===== src/rtl/exec_mdu_ctrl.sv =====
// exec_mdu_ctrl: EX-stage ALU control decode plus an iterative radix-2 multiply/divide unit.
module exec_mdu_ctrl #(
  parameter int XLEN = 64
) (
  input  logic            clk,
  input  logic            reset,
  input  logic            valid_in,
  input  logic            flush,
  input  logic [1:0]      ALUOp,
  input  logic [2:0]      funct3,
  input  logic [6:0]      funct7,
  input  logic [XLEN-1:0] a,
  input  logic [XLEN-1:0] b,
  output logic [4:0]      ALUControl,
  output logic            stall,
  output logic            mdu_done,
  output logic [XLEN-1:0] mdu_result
);
  localparam int CW = $clog2(XLEN);
  localparam logic [1:0] IDLE = 2'd0, MUL = 2'd1, DIV = 2'd2, DONE = 2'd3;
  localparam logic [4:0] OP_AND = 5'b00000, OP_OR = 5'b00001, OP_ADD = 5'b00010, OP_XOR = 5'b00011;
  localparam logic [4:0] OP_SLL = 5'b00100, OP_SRL = 5'b00101, OP_SUB = 5'b00110, OP_SRA = 5'b00111;
  localparam logic [4:0] OP_SLT = 5'b01000, OP_SLTU = 5'b01001, OP_INV = 5'b11111;
  logic [1:0]        state;
  logic [CW-1:0]     cnt;
  logic [2*XLEN-1:0] acc, step, prod;
  logic [XLEN-1:0]   opb, a_mag, b_mag, fast_res, quo, rem, final_res;
  logic [XLEN:0]     msum, dsub;
  logic [1:0]        op;
  logic [4:0]        base_ctl;
  logic              neg_q, neg_r, is_mop, accept, div_op, a_sgn, b_sgn, a_neg, b_neg, div0, ovf, fast;
  always_comb
    case (funct3)
      3'b000:  base_ctl = OP_ADD;
      3'b001:  base_ctl = OP_SLL;
      3'b010:  base_ctl = OP_SLT;
      3'b011:  base_ctl = OP_SLTU;
      3'b100:  base_ctl = OP_XOR;
      3'b101:  base_ctl = OP_SRL;
      3'b110:  base_ctl = OP_OR;
      default: base_ctl = OP_AND;
    endcase
  assign is_mop = ALUOp == 2'b10 && funct7 == 7'b0000001;
  assign ALUControl = ALUOp == 2'b00 ? OP_ADD
                    : ALUOp == 2'b01 ? OP_SUB
                    : ALUOp == 2'b11 ? ((funct3 == 3'b101 && funct7[5]) ? OP_SRA : base_ctl)
                    : funct7 == 7'b0000000 ? base_ctl
                    : funct7 == 7'b0100000 ? (funct3 == 3'b000 ? OP_SUB : funct3 == 3'b101 ? OP_SRA : OP_INV)
                    : OP_INV;
  assign accept   = state == IDLE && valid_in && !flush && !reset && is_mop;
  assign stall    = !reset && !flush && (accept || state == MUL || state == DIV);
  assign mdu_done = state == DONE;
  // a is signed for MUL/MULH/MULHSU/DIV/REM, b only for MUL/MULH/DIV/REM
  assign div_op   = funct3[2];
  assign a_sgn    = funct3 != 3'b011 && !(funct3[2] && funct3[0]);
  assign b_sgn    = a_sgn && funct3 != 3'b010;
  assign a_neg    = a_sgn && a[XLEN-1];
  assign b_neg    = b_sgn && b[XLEN-1];
  assign a_mag    = a_neg ? -a : a;
  assign b_mag    = b_neg ? -b : b;
  assign div0     = div_op && b == '0;
  assign ovf      = div_op && !funct3[0] && a == {1'b1, {(XLEN-1){1'b0}}} && b == '1;
  assign fast     = div0 || ovf;
  assign fast_res = div0 ? (funct3[1] ? a : '1) : (funct3[1] ? '0 : a);
  // acc holds {hi, lo} of the product for multiply and {remainder, quotient} for divide
  assign msum = {1'b0, acc[2*XLEN-1:XLEN]} + {1'b0, opb & {XLEN{acc[0]}}};
  assign dsub = acc[2*XLEN-1:XLEN-1] - {1'b0, opb};
  assign step = state == MUL ? {msum, acc[XLEN-1:1]}
              : dsub[XLEN] ? {acc[2*XLEN-2:0], 1'b0}
              : {dsub[XLEN-1:0], acc[XLEN-2:0], 1'b1};
  assign prod = neg_q ? -step : step;
  assign quo  = neg_q ? -step[XLEN-1:0] : step[XLEN-1:0];
  assign rem  = neg_r ? -step[2*XLEN-1:XLEN] : step[2*XLEN-1:XLEN];
  assign final_res = state == MUL ? (op == 2'b00 ? prod[XLEN-1:0] : prod[2*XLEN-1:XLEN])
                   : (op[1] ? rem : quo);
  always_ff @(posedge clk) begin
    if (reset) begin
      state      <= IDLE;
      cnt        <= '0;
      mdu_result <= '0;
    end else if (flush) begin
      state <= IDLE;
    end else if (accept) begin
      state <= fast ? DONE : div_op ? DIV : MUL;
      cnt   <= CW'(XLEN - 1);
      acc   <= {{XLEN{1'b0}}, div_op ? a_mag : b_mag};
      opb   <= div_op ? b_mag : a_mag;
      op    <= funct3[1:0];
      neg_q <= a_neg ^ b_neg;
      neg_r <= a_neg;
      if (fast) mdu_result <= fast_res;
    end else if (state == MUL || state == DIV) begin
      acc <= step;
      cnt <= cnt - CW'(1);
      if (cnt == '0) begin
        state      <= DONE;
        mdu_result <= final_res;
      end
    end else if (state == DONE) begin
      state <= IDLE;
    end
  end
endmodule


===== config.mk =====
export PLATFORM = ihp-sg13g2
export DESIGN_NAME = exec_mdu_ctrl
export DESIGN_NICKNAME = d
export VERILOG_FILES = /design/src/rtl/exec_mdu_ctrl.sv
export SDC_FILE = /design/constraint.sdc
export NUM_CORES = 2
export LEC_CHECK = 0
export BUFFER_PORTS_ARGS = -buffer_cell sg13g2_buf_4
export CORE_ASPECT_RATIO = 1.2
export CORE_MARGIN = 30
export CORE_UTILIZATION = 59
export DETAILED_ROUTE_END_ITERATION = 8
export GPL_TIMING_DRIVEN = 0
export PLACE_DENSITY_LB_ADDON = 0.12
export SYNTH_ARGS = -nofsm -noshare
export SYNTH_HDL_FRONTEND = slang
export SYNTH_SLANG_ARGS = --single-unit

===== constraint.sdc =====
create_clock -name clk -period 3.8 [get_ports clk]
set_input_delay 0.38 -clock clk [delete_from_list [all_inputs] [get_ports clk]]
set_output_delay 0.38 -clock clk [all_outputs]
set_load 0.01 [all_outputs]

---- Word-level counts from Yosys, hierarchy flattened ----
Index checks and enable logic that the tools add are counted.
storage, ports and cells
  bits in registers ....................... 268
  input port bits ......................... 144
  output and inout port bits .............. 71
  word-level logic and storage cells ...... 120
cells by class
  add/subtract/negate cells ............... 8
  eq/ne operators ......................... 20
  multiplexer cells ....................... 38
  bitwise gates (word level) .............. 4
  reductions and logical operators ........ 41
operators by type and width
  kind                                                                     count
  64-bit two-way mux                                                       17
  128-bit two-way mux                                                      4
  64-bit negator                                                           4
  64-bit == test, second input constant                                    2
  128-bit negator                                                          1
  64-bit by 64-bit adder with 65-bit output                                1
  65-bit by 64-bit subtractor with 65-bit output                           1
  64-bit bitwise AND                                                       1
  64-bit zero test                                                         1
  5-bit two-way mux                                                        8
  4-bit case mux with 7 select lines                                       1
  1-bit logical AND                                                        17
  2-bit two-way mux                                                        6
  6-bit two-way mux                                                        2
  3-bit == test, second input constant                                     3
  3-bit by 2-bit inequality test with 1-bit output, second input constant  3
  2-bit == test, second input constant                                     4
  7-bit by 1-bit == test with 1-bit output, second input constant          1
  7-bit by 6-bit == test with 1-bit output, second input constant          1
  7-bit zero test                                                          1
  3-bit by 2-bit == test with 1-bit output, second input constant          2
  2-bit zero test                                                          3
  6-bit zero test                                                          1
  3-bit AND reduction                                                      2
  14 further kinds                                                         24

---- Longest topological paths before layout ----
  word-level depth ........................ 10
  depth in mapped cells ................... 36
  depth with buffers taken out ............ 22

---- Worst setup path after synthesis ----
Ideal clock, no wire load.
  kind .................................... reg-to-reg
  from .................................... register acc[63]
  to ...................................... register mdu_result[34]
  arrival ................................. 3.654 ns
  data required time ...................... 3.665 ns
  setup slack ............................. 0.011 ns
  stages on the path, launching flop included .. 34
  buffers on the path ..................... 12
  cells stage by stage .................... dfrbpq_1 -> buf_8 -> nand2b_1 -> buf_4 -> a221oi_1 -> buf_2 -> nor2_2 -> nand3b_1 -> a221oi_1 -> buf_2 -> a221oi_1 -> buf_4 -> or3_1 -> buf_4 -> a21o_1 -> buf_4 -> a221oi_1 -> nor4_2 -> nor3_2 -> buf_8 -> nand4_1 -> nor4_2 -> buf_8 -> nand2_2 -> or2_1 -> buf_4 -> or2_1 -> buf_4 -> or2_1 -> buf_4 -> o21ai_1 -> xnor2_1 -> a221oi_1 -> nor4_2
between the ends
  cells in the longest elaborated chain, start to end .. 10
  elaborated cells between the ends (all ways) .. 15
ends and longest elaborated chain
  item                                            RTL line  text
  start: declaration                              26        logic [2*XLEN-1:0] acc, step, prod;
  start signal: assignment                        86        acc <= {{XLEN{1'b0}}, div_op ? a_mag : b_mag};
  start signal: assignment                        93        acc <= step;
  65-bit by 64-bit subtractor with 65-bit output  67        assign dsub = acc[2*XLEN-1:XLEN-1] - {1'b0, opb};
  128-bit two-way mux                             69        : dsub[XLEN] ? {acc[2*XLEN-2:0], 1'b0}
  128-bit two-way mux *                           68        assign step = state == MUL ? {msum, acc[XLEN-1:1]}
  128-bit negator (tied with other cells)         71        assign prod = neg_q ? -step : step;
  128-bit two-way mux (tied with other cells)     71
  64-bit two-way mux, on equally long branches    74, 75
  64-bit two-way mux *                            74        assign final_res = state == MUL ? (op == 2'b00 ? prod[XLEN-1:0] : prod[2*XLEN-1:XLEN])
  64-bit two-way mux *                            95        if (cnt == '0) begin
  64-bit two-way mux *                            92        end else if (state == MUL || state == DIV) begin
  64-bit two-way mux *                            83        end else if (accept) begin
  end signal: assignment                          91        if (fast) mdu_result <= fast_res;
  end signal: assignment                          97        mdu_result <= final_res;
  end: declaration                                17        output logic [XLEN-1:0] mdu_result
Every way passes the cells marked *; elsewhere a longest branch is shown, timed or not. The select of a mux whose other input is x is not followed.
A chain may end at the register's enable or synchronous reset.

---- Worst setup path in the final report ----
  from .................................... register acc[120]
  to ...................................... register mdu_result[51]
between the ends
  cells in the longest elaborated chain, start to end .. 10
  elaborated cells between the ends (all ways) .. 15
ends and longest elaborated chain
  item                                              RTL line
  65-bit by 64-bit subtractor with 65-bit output *  67
  128-bit two-way mux *                             69
  128-bit two-way mux *                             68
  128-bit negator (tied with other cells)           71
  128-bit two-way mux (tied with other cells)       71
  64-bit two-way mux, on equally long branches      74, 75
  64-bit two-way mux *                              74
  64-bit two-way mux *                              95
  64-bit two-way mux *                              92
  64-bit two-way mux *                              83
Marked as above.

==> results.sh <==
export IMPL_status="finished, violations left"
export IMPL_violations="setup timing"
export IMPL_p_sw_frac=0.2566
export IMPL_p_seq_frac=0.442
export IMPL_clkLatencyLatePin_ns=0.30
export IMPL_arrival_ns=5.04
export IMPL_metal2_length_mm=97.88
export IMPL_ir_worst_vdd_uv=6800
export IMPL_wl_metal4_mm=67.61
export IMPL_synth_distinct_cells=39
export IMPL_cts_max_level=3
export IMPL_yosysTopAreaCell="dfrbpq_1"
export IMPL_cts_tree="done"
export IMPL_path_common_cell="buf_16"
export IMPL_finalWeightedCongestion=0.6744
export IMPL_post_place_ws_ns=-4.855
export IMPL_drc=0
export IMPL_yosysSeqAreaShare=0.1955
export IMPL_relSlewSlack=0.6741
export IMPL_synthCells=5807
export IMPL_yosysTopAreaCellShare=0.1955
export IMPL_worst_slack_ns=-1.080
export IMPL_min_delay_start="flush"
export IMPL_synth_xor_xnor_area_share=0.1184
export IMPL_path_class="flip-flop to flip-flop"
export IMPL_insertedDiodeCount=0
export IMPL_drtIter0Drc=6877
export IMPL_drt_pre_antenna_iters=8
export IMPL_fin_setup_tns_ns=-54.07
export IMPL_rsz0062_at_grt="yes"
export IMPL_ys_flop_type="dfrbpq_1"
export IMPL_wl_metal3_mm=105.2
export IMPL_wire_per_inst_um=39.88
export IMPL_core_area_sq_um=112800
export IMPL_top_usage_layer="Metal2"
export IMPL_synth_compound_area_share=0.2308
export IMPL_p_sw_w=0.002229
export IMPL_synthTopCellsByArea="dfrbpq_1 (20%), o21ai_1 (11%), xnor2_1 (7.8%), nand2_1 (7.6%), buf_1 (5.7%)"
export IMPL_synthMuxAreaShare=0.04296
export IMPL_n_tap_cell=0
export IMPL_max_freq_mhz=204.9
export IMPL_crit_path_max_fanout=8
export IMPL_vias_per_cell=7.341
export IMPL_hold_violations=0
export IMPL_start_util=0.5953
export IMPL_r2r_slack_ns=-1.08
export IMPL_ys_warnings_count=1
export IMPL_drv_cap=0
export IMPL_grt_use_metal4=0.1100
export IMPL_grt_start_max_net_pins=9
export IMPL_worst_pin_slew_ns=0.8171
export IMPL_dp_hpwl_mm=222.3
export IMPL_synth_commonest_cells="o21ai_1 (819), nand2_1 (699), buf_1 (529), nor2_1 (441), a21oi_1 (378)"
export IMPL_syn_area_sq_um=67160
export IMPL_dr_total_vias=50764
export IMPL_critPathBufInv=15
export IMPL_grt_pass1_wl_mm=372.1
export IMPL_worstHoldPathType="primary input to flip-flop"
export IMPL_fin_skew_ns=0.01357
export IMPL_cp_end_kind="flip-flop"
export IMPL_die_area_sq_um=158100
export IMPL_start_kind="flip-flop"
export IMPL_power_density_nw_per_um2=105.8
export IMPL_cts_buffers=43
export IMPL_setup_viol_count_final=65
export IMPL_critPathTopFamily="compound AO/OA/AOI/OAI gates"
export IMPL_io_pins=215
export IMPL_cts_sinks=268
export IMPL_overflow=0
export IMPL_antenna_left=0
export IMPL_slowest_stage="a221oi_1"
export IMPL_holdBufCountCts=0
export IMPL_cts_root_buf="buf_16"
export IMPL_crit_path_max_incr_delay_ns=0.35
export IMPL_rr_startpoint="acc[120]"
export IMPL_synth_simple_gate_area_share=0.2849
export IMPL_cts_buffer_depth=3
export IMPL_drive_gt1_frac=0.1345
export IMPL_syn_avg_cell_area_sq_um=11.57
export IMPL_use_metal3=0.2986
export IMPL_track_usage=0.2133
export IMPL_p_int_w=0.006456
export IMPL_die_h_um=429.6
export IMPL_r2r_end="mdu_result[51]"
export IMPL_drv_slew=0
export IMPL_worst_ep_required_time_ns=3.96
export IMPL_grt_use_metal2=0.4693
export IMPL_die_width_um=368.0
export IMPL_num_rows=97
export IMPL_nets=7054
export IMPL_whs_path_depth=3
export IMPL_p_clk_frac=0.336
export IMPL_port_buffers=120
export IMPL_synth_comb_area_leader="simple AND/OR/NAND/NOR gates"
export IMPL_cts_clk_slew_worst_paths_ns=0.03
export IMPL_ys_seq_elements=268
export IMPL_yosys_cell_count_top_type="o21ai_1"
export IMPL_worstRegToRegCells=36
export IMPL_first_global_vias=44591
export IMPL_syn_to_final_growth_pct=22.29
export IMPL_drv_fanout=0
export IMPL_period_needed_ns=4.880
export IMPL_drt_total_wl_mm=275.8
export IMPL_min_to="state[1]"
export IMPL_power_frac_comb=0.222
export IMPL_antenna_found_initial=1
export IMPL_min_period_over_period=1.284
export IMPL_p_leak_nw=2462
==> power groups by stage <==
stage | sequential (W) | combinational [W] | clock, W
global placement | 0.00387 | 0.00153 | 0
finish | 0.00384 | 0.00193 | 0.00292
CTS | 0.00384 | 0.00176 | 0.00288
detailed placement | 0.00387 | 0.00161 | 0
global route | 0.00384 | 0.00200 | 0.00299
floorplan | 0.00387 | 0.00107 | 0
==> worst max-delay path by stage <==
stage	start	slack [ns]	cells past startpoint	endpoint
2_1_floorplan	acc[63]	0.01	33	mdu_result[34]
3_3_place_gp	state[1]	-1.59	21	mdu_result[43]
3_5_place_dp	state[1]	-4.85	34	mdu_result[43]
4_1_cts	acc[63]	-0.87	39	mdu_result[62]
5_1_grt	opb[2]	-1.19	39	mdu_result[51]
6_report	acc[120]	-1.08	36	mdu_result[51]
==> flip-flops by register name (all words and copies together) (netlist names) <==
signal	flops
acc	128
cnt	6
op	2
neg_q	1
neg_r	1
opb	64
mdu_result	64
state	2
==> cells by family after synthesis <==
kind of cell           Yosys count
other                            1
AND/OR/NAND/NOR               2218
AO/OA/AOI/OAI                 1567
multiplexers                   159
buffers and inverters         1046
XOR/XNOR                       548
flip-flops                     268
==> layer usage <==
metal   part of all wire  up-vias
Metal2              0.35    22811
Metal1                 -    21716
Metal3              0.38     5561
Metal4              0.25      676
Metal5             0.018        -
==> metrics by stage <==
stage                     cell area (sq um)  hold WS [ns]  power [W]  std cells  utilization
after floorplan                       69100        0.2709   0.004936       6074            -
after global placement                70840        0.2866   0.005405       6194       0.6279
after global routing                  82130        0.2566   0.008826       6915       0.7280
after detailed placement              73700        0.2909   0.005484       6588       0.6533
final                                 82130        0.3008   0.008687       6915       0.7280
after CTS                             80340        0.2448   0.008484       6825       0.7122
==> repair_timing <==
item / in CTS / in global routing
setup buffers: 213 / 140
pin swaps: 208 / 224
gates resized for setup: 511 / 218
endpoints found under the setup margin: 200 / 150
gates cloned: 0 / 0
==> final cells by class <==
cell class                      instances  area, sq um
Clock inverter                          1        10.89
Timing Repair Buffer                  828         9504
Fill cell                            5618        30690
Inverter                              212         1199
Buffer                                797         7851
Tie cell                              268         1945
Sequential cell                       268        13140
Multi-Input combinational cell       4492        46260
Clock buffer                           49         2223
==> tightest hold or removal path, delay by kind of cell <==
family | cells | cell delay (ns)
buffers and inverters | 1 | 0.07
and+or+nand+nor | 2 | 0.11
==> placed cells by master (no fill, tap or decap), types with 155 or more instances in the layout <==
cell type  instances
buf_4            227
buf_2            273
nand3_1          177
a22oi_1          155
xnor2_1          361
dfrbpq_1         262
tiehi            268
nand2_1          660
xor2_1           187
inv_1            199
buf_1            965
nor2_1           423
o21ai_1          819
a21oi_1          334
mux2_1           155
No activity file was read; power rests on OpenSTA's default activity.
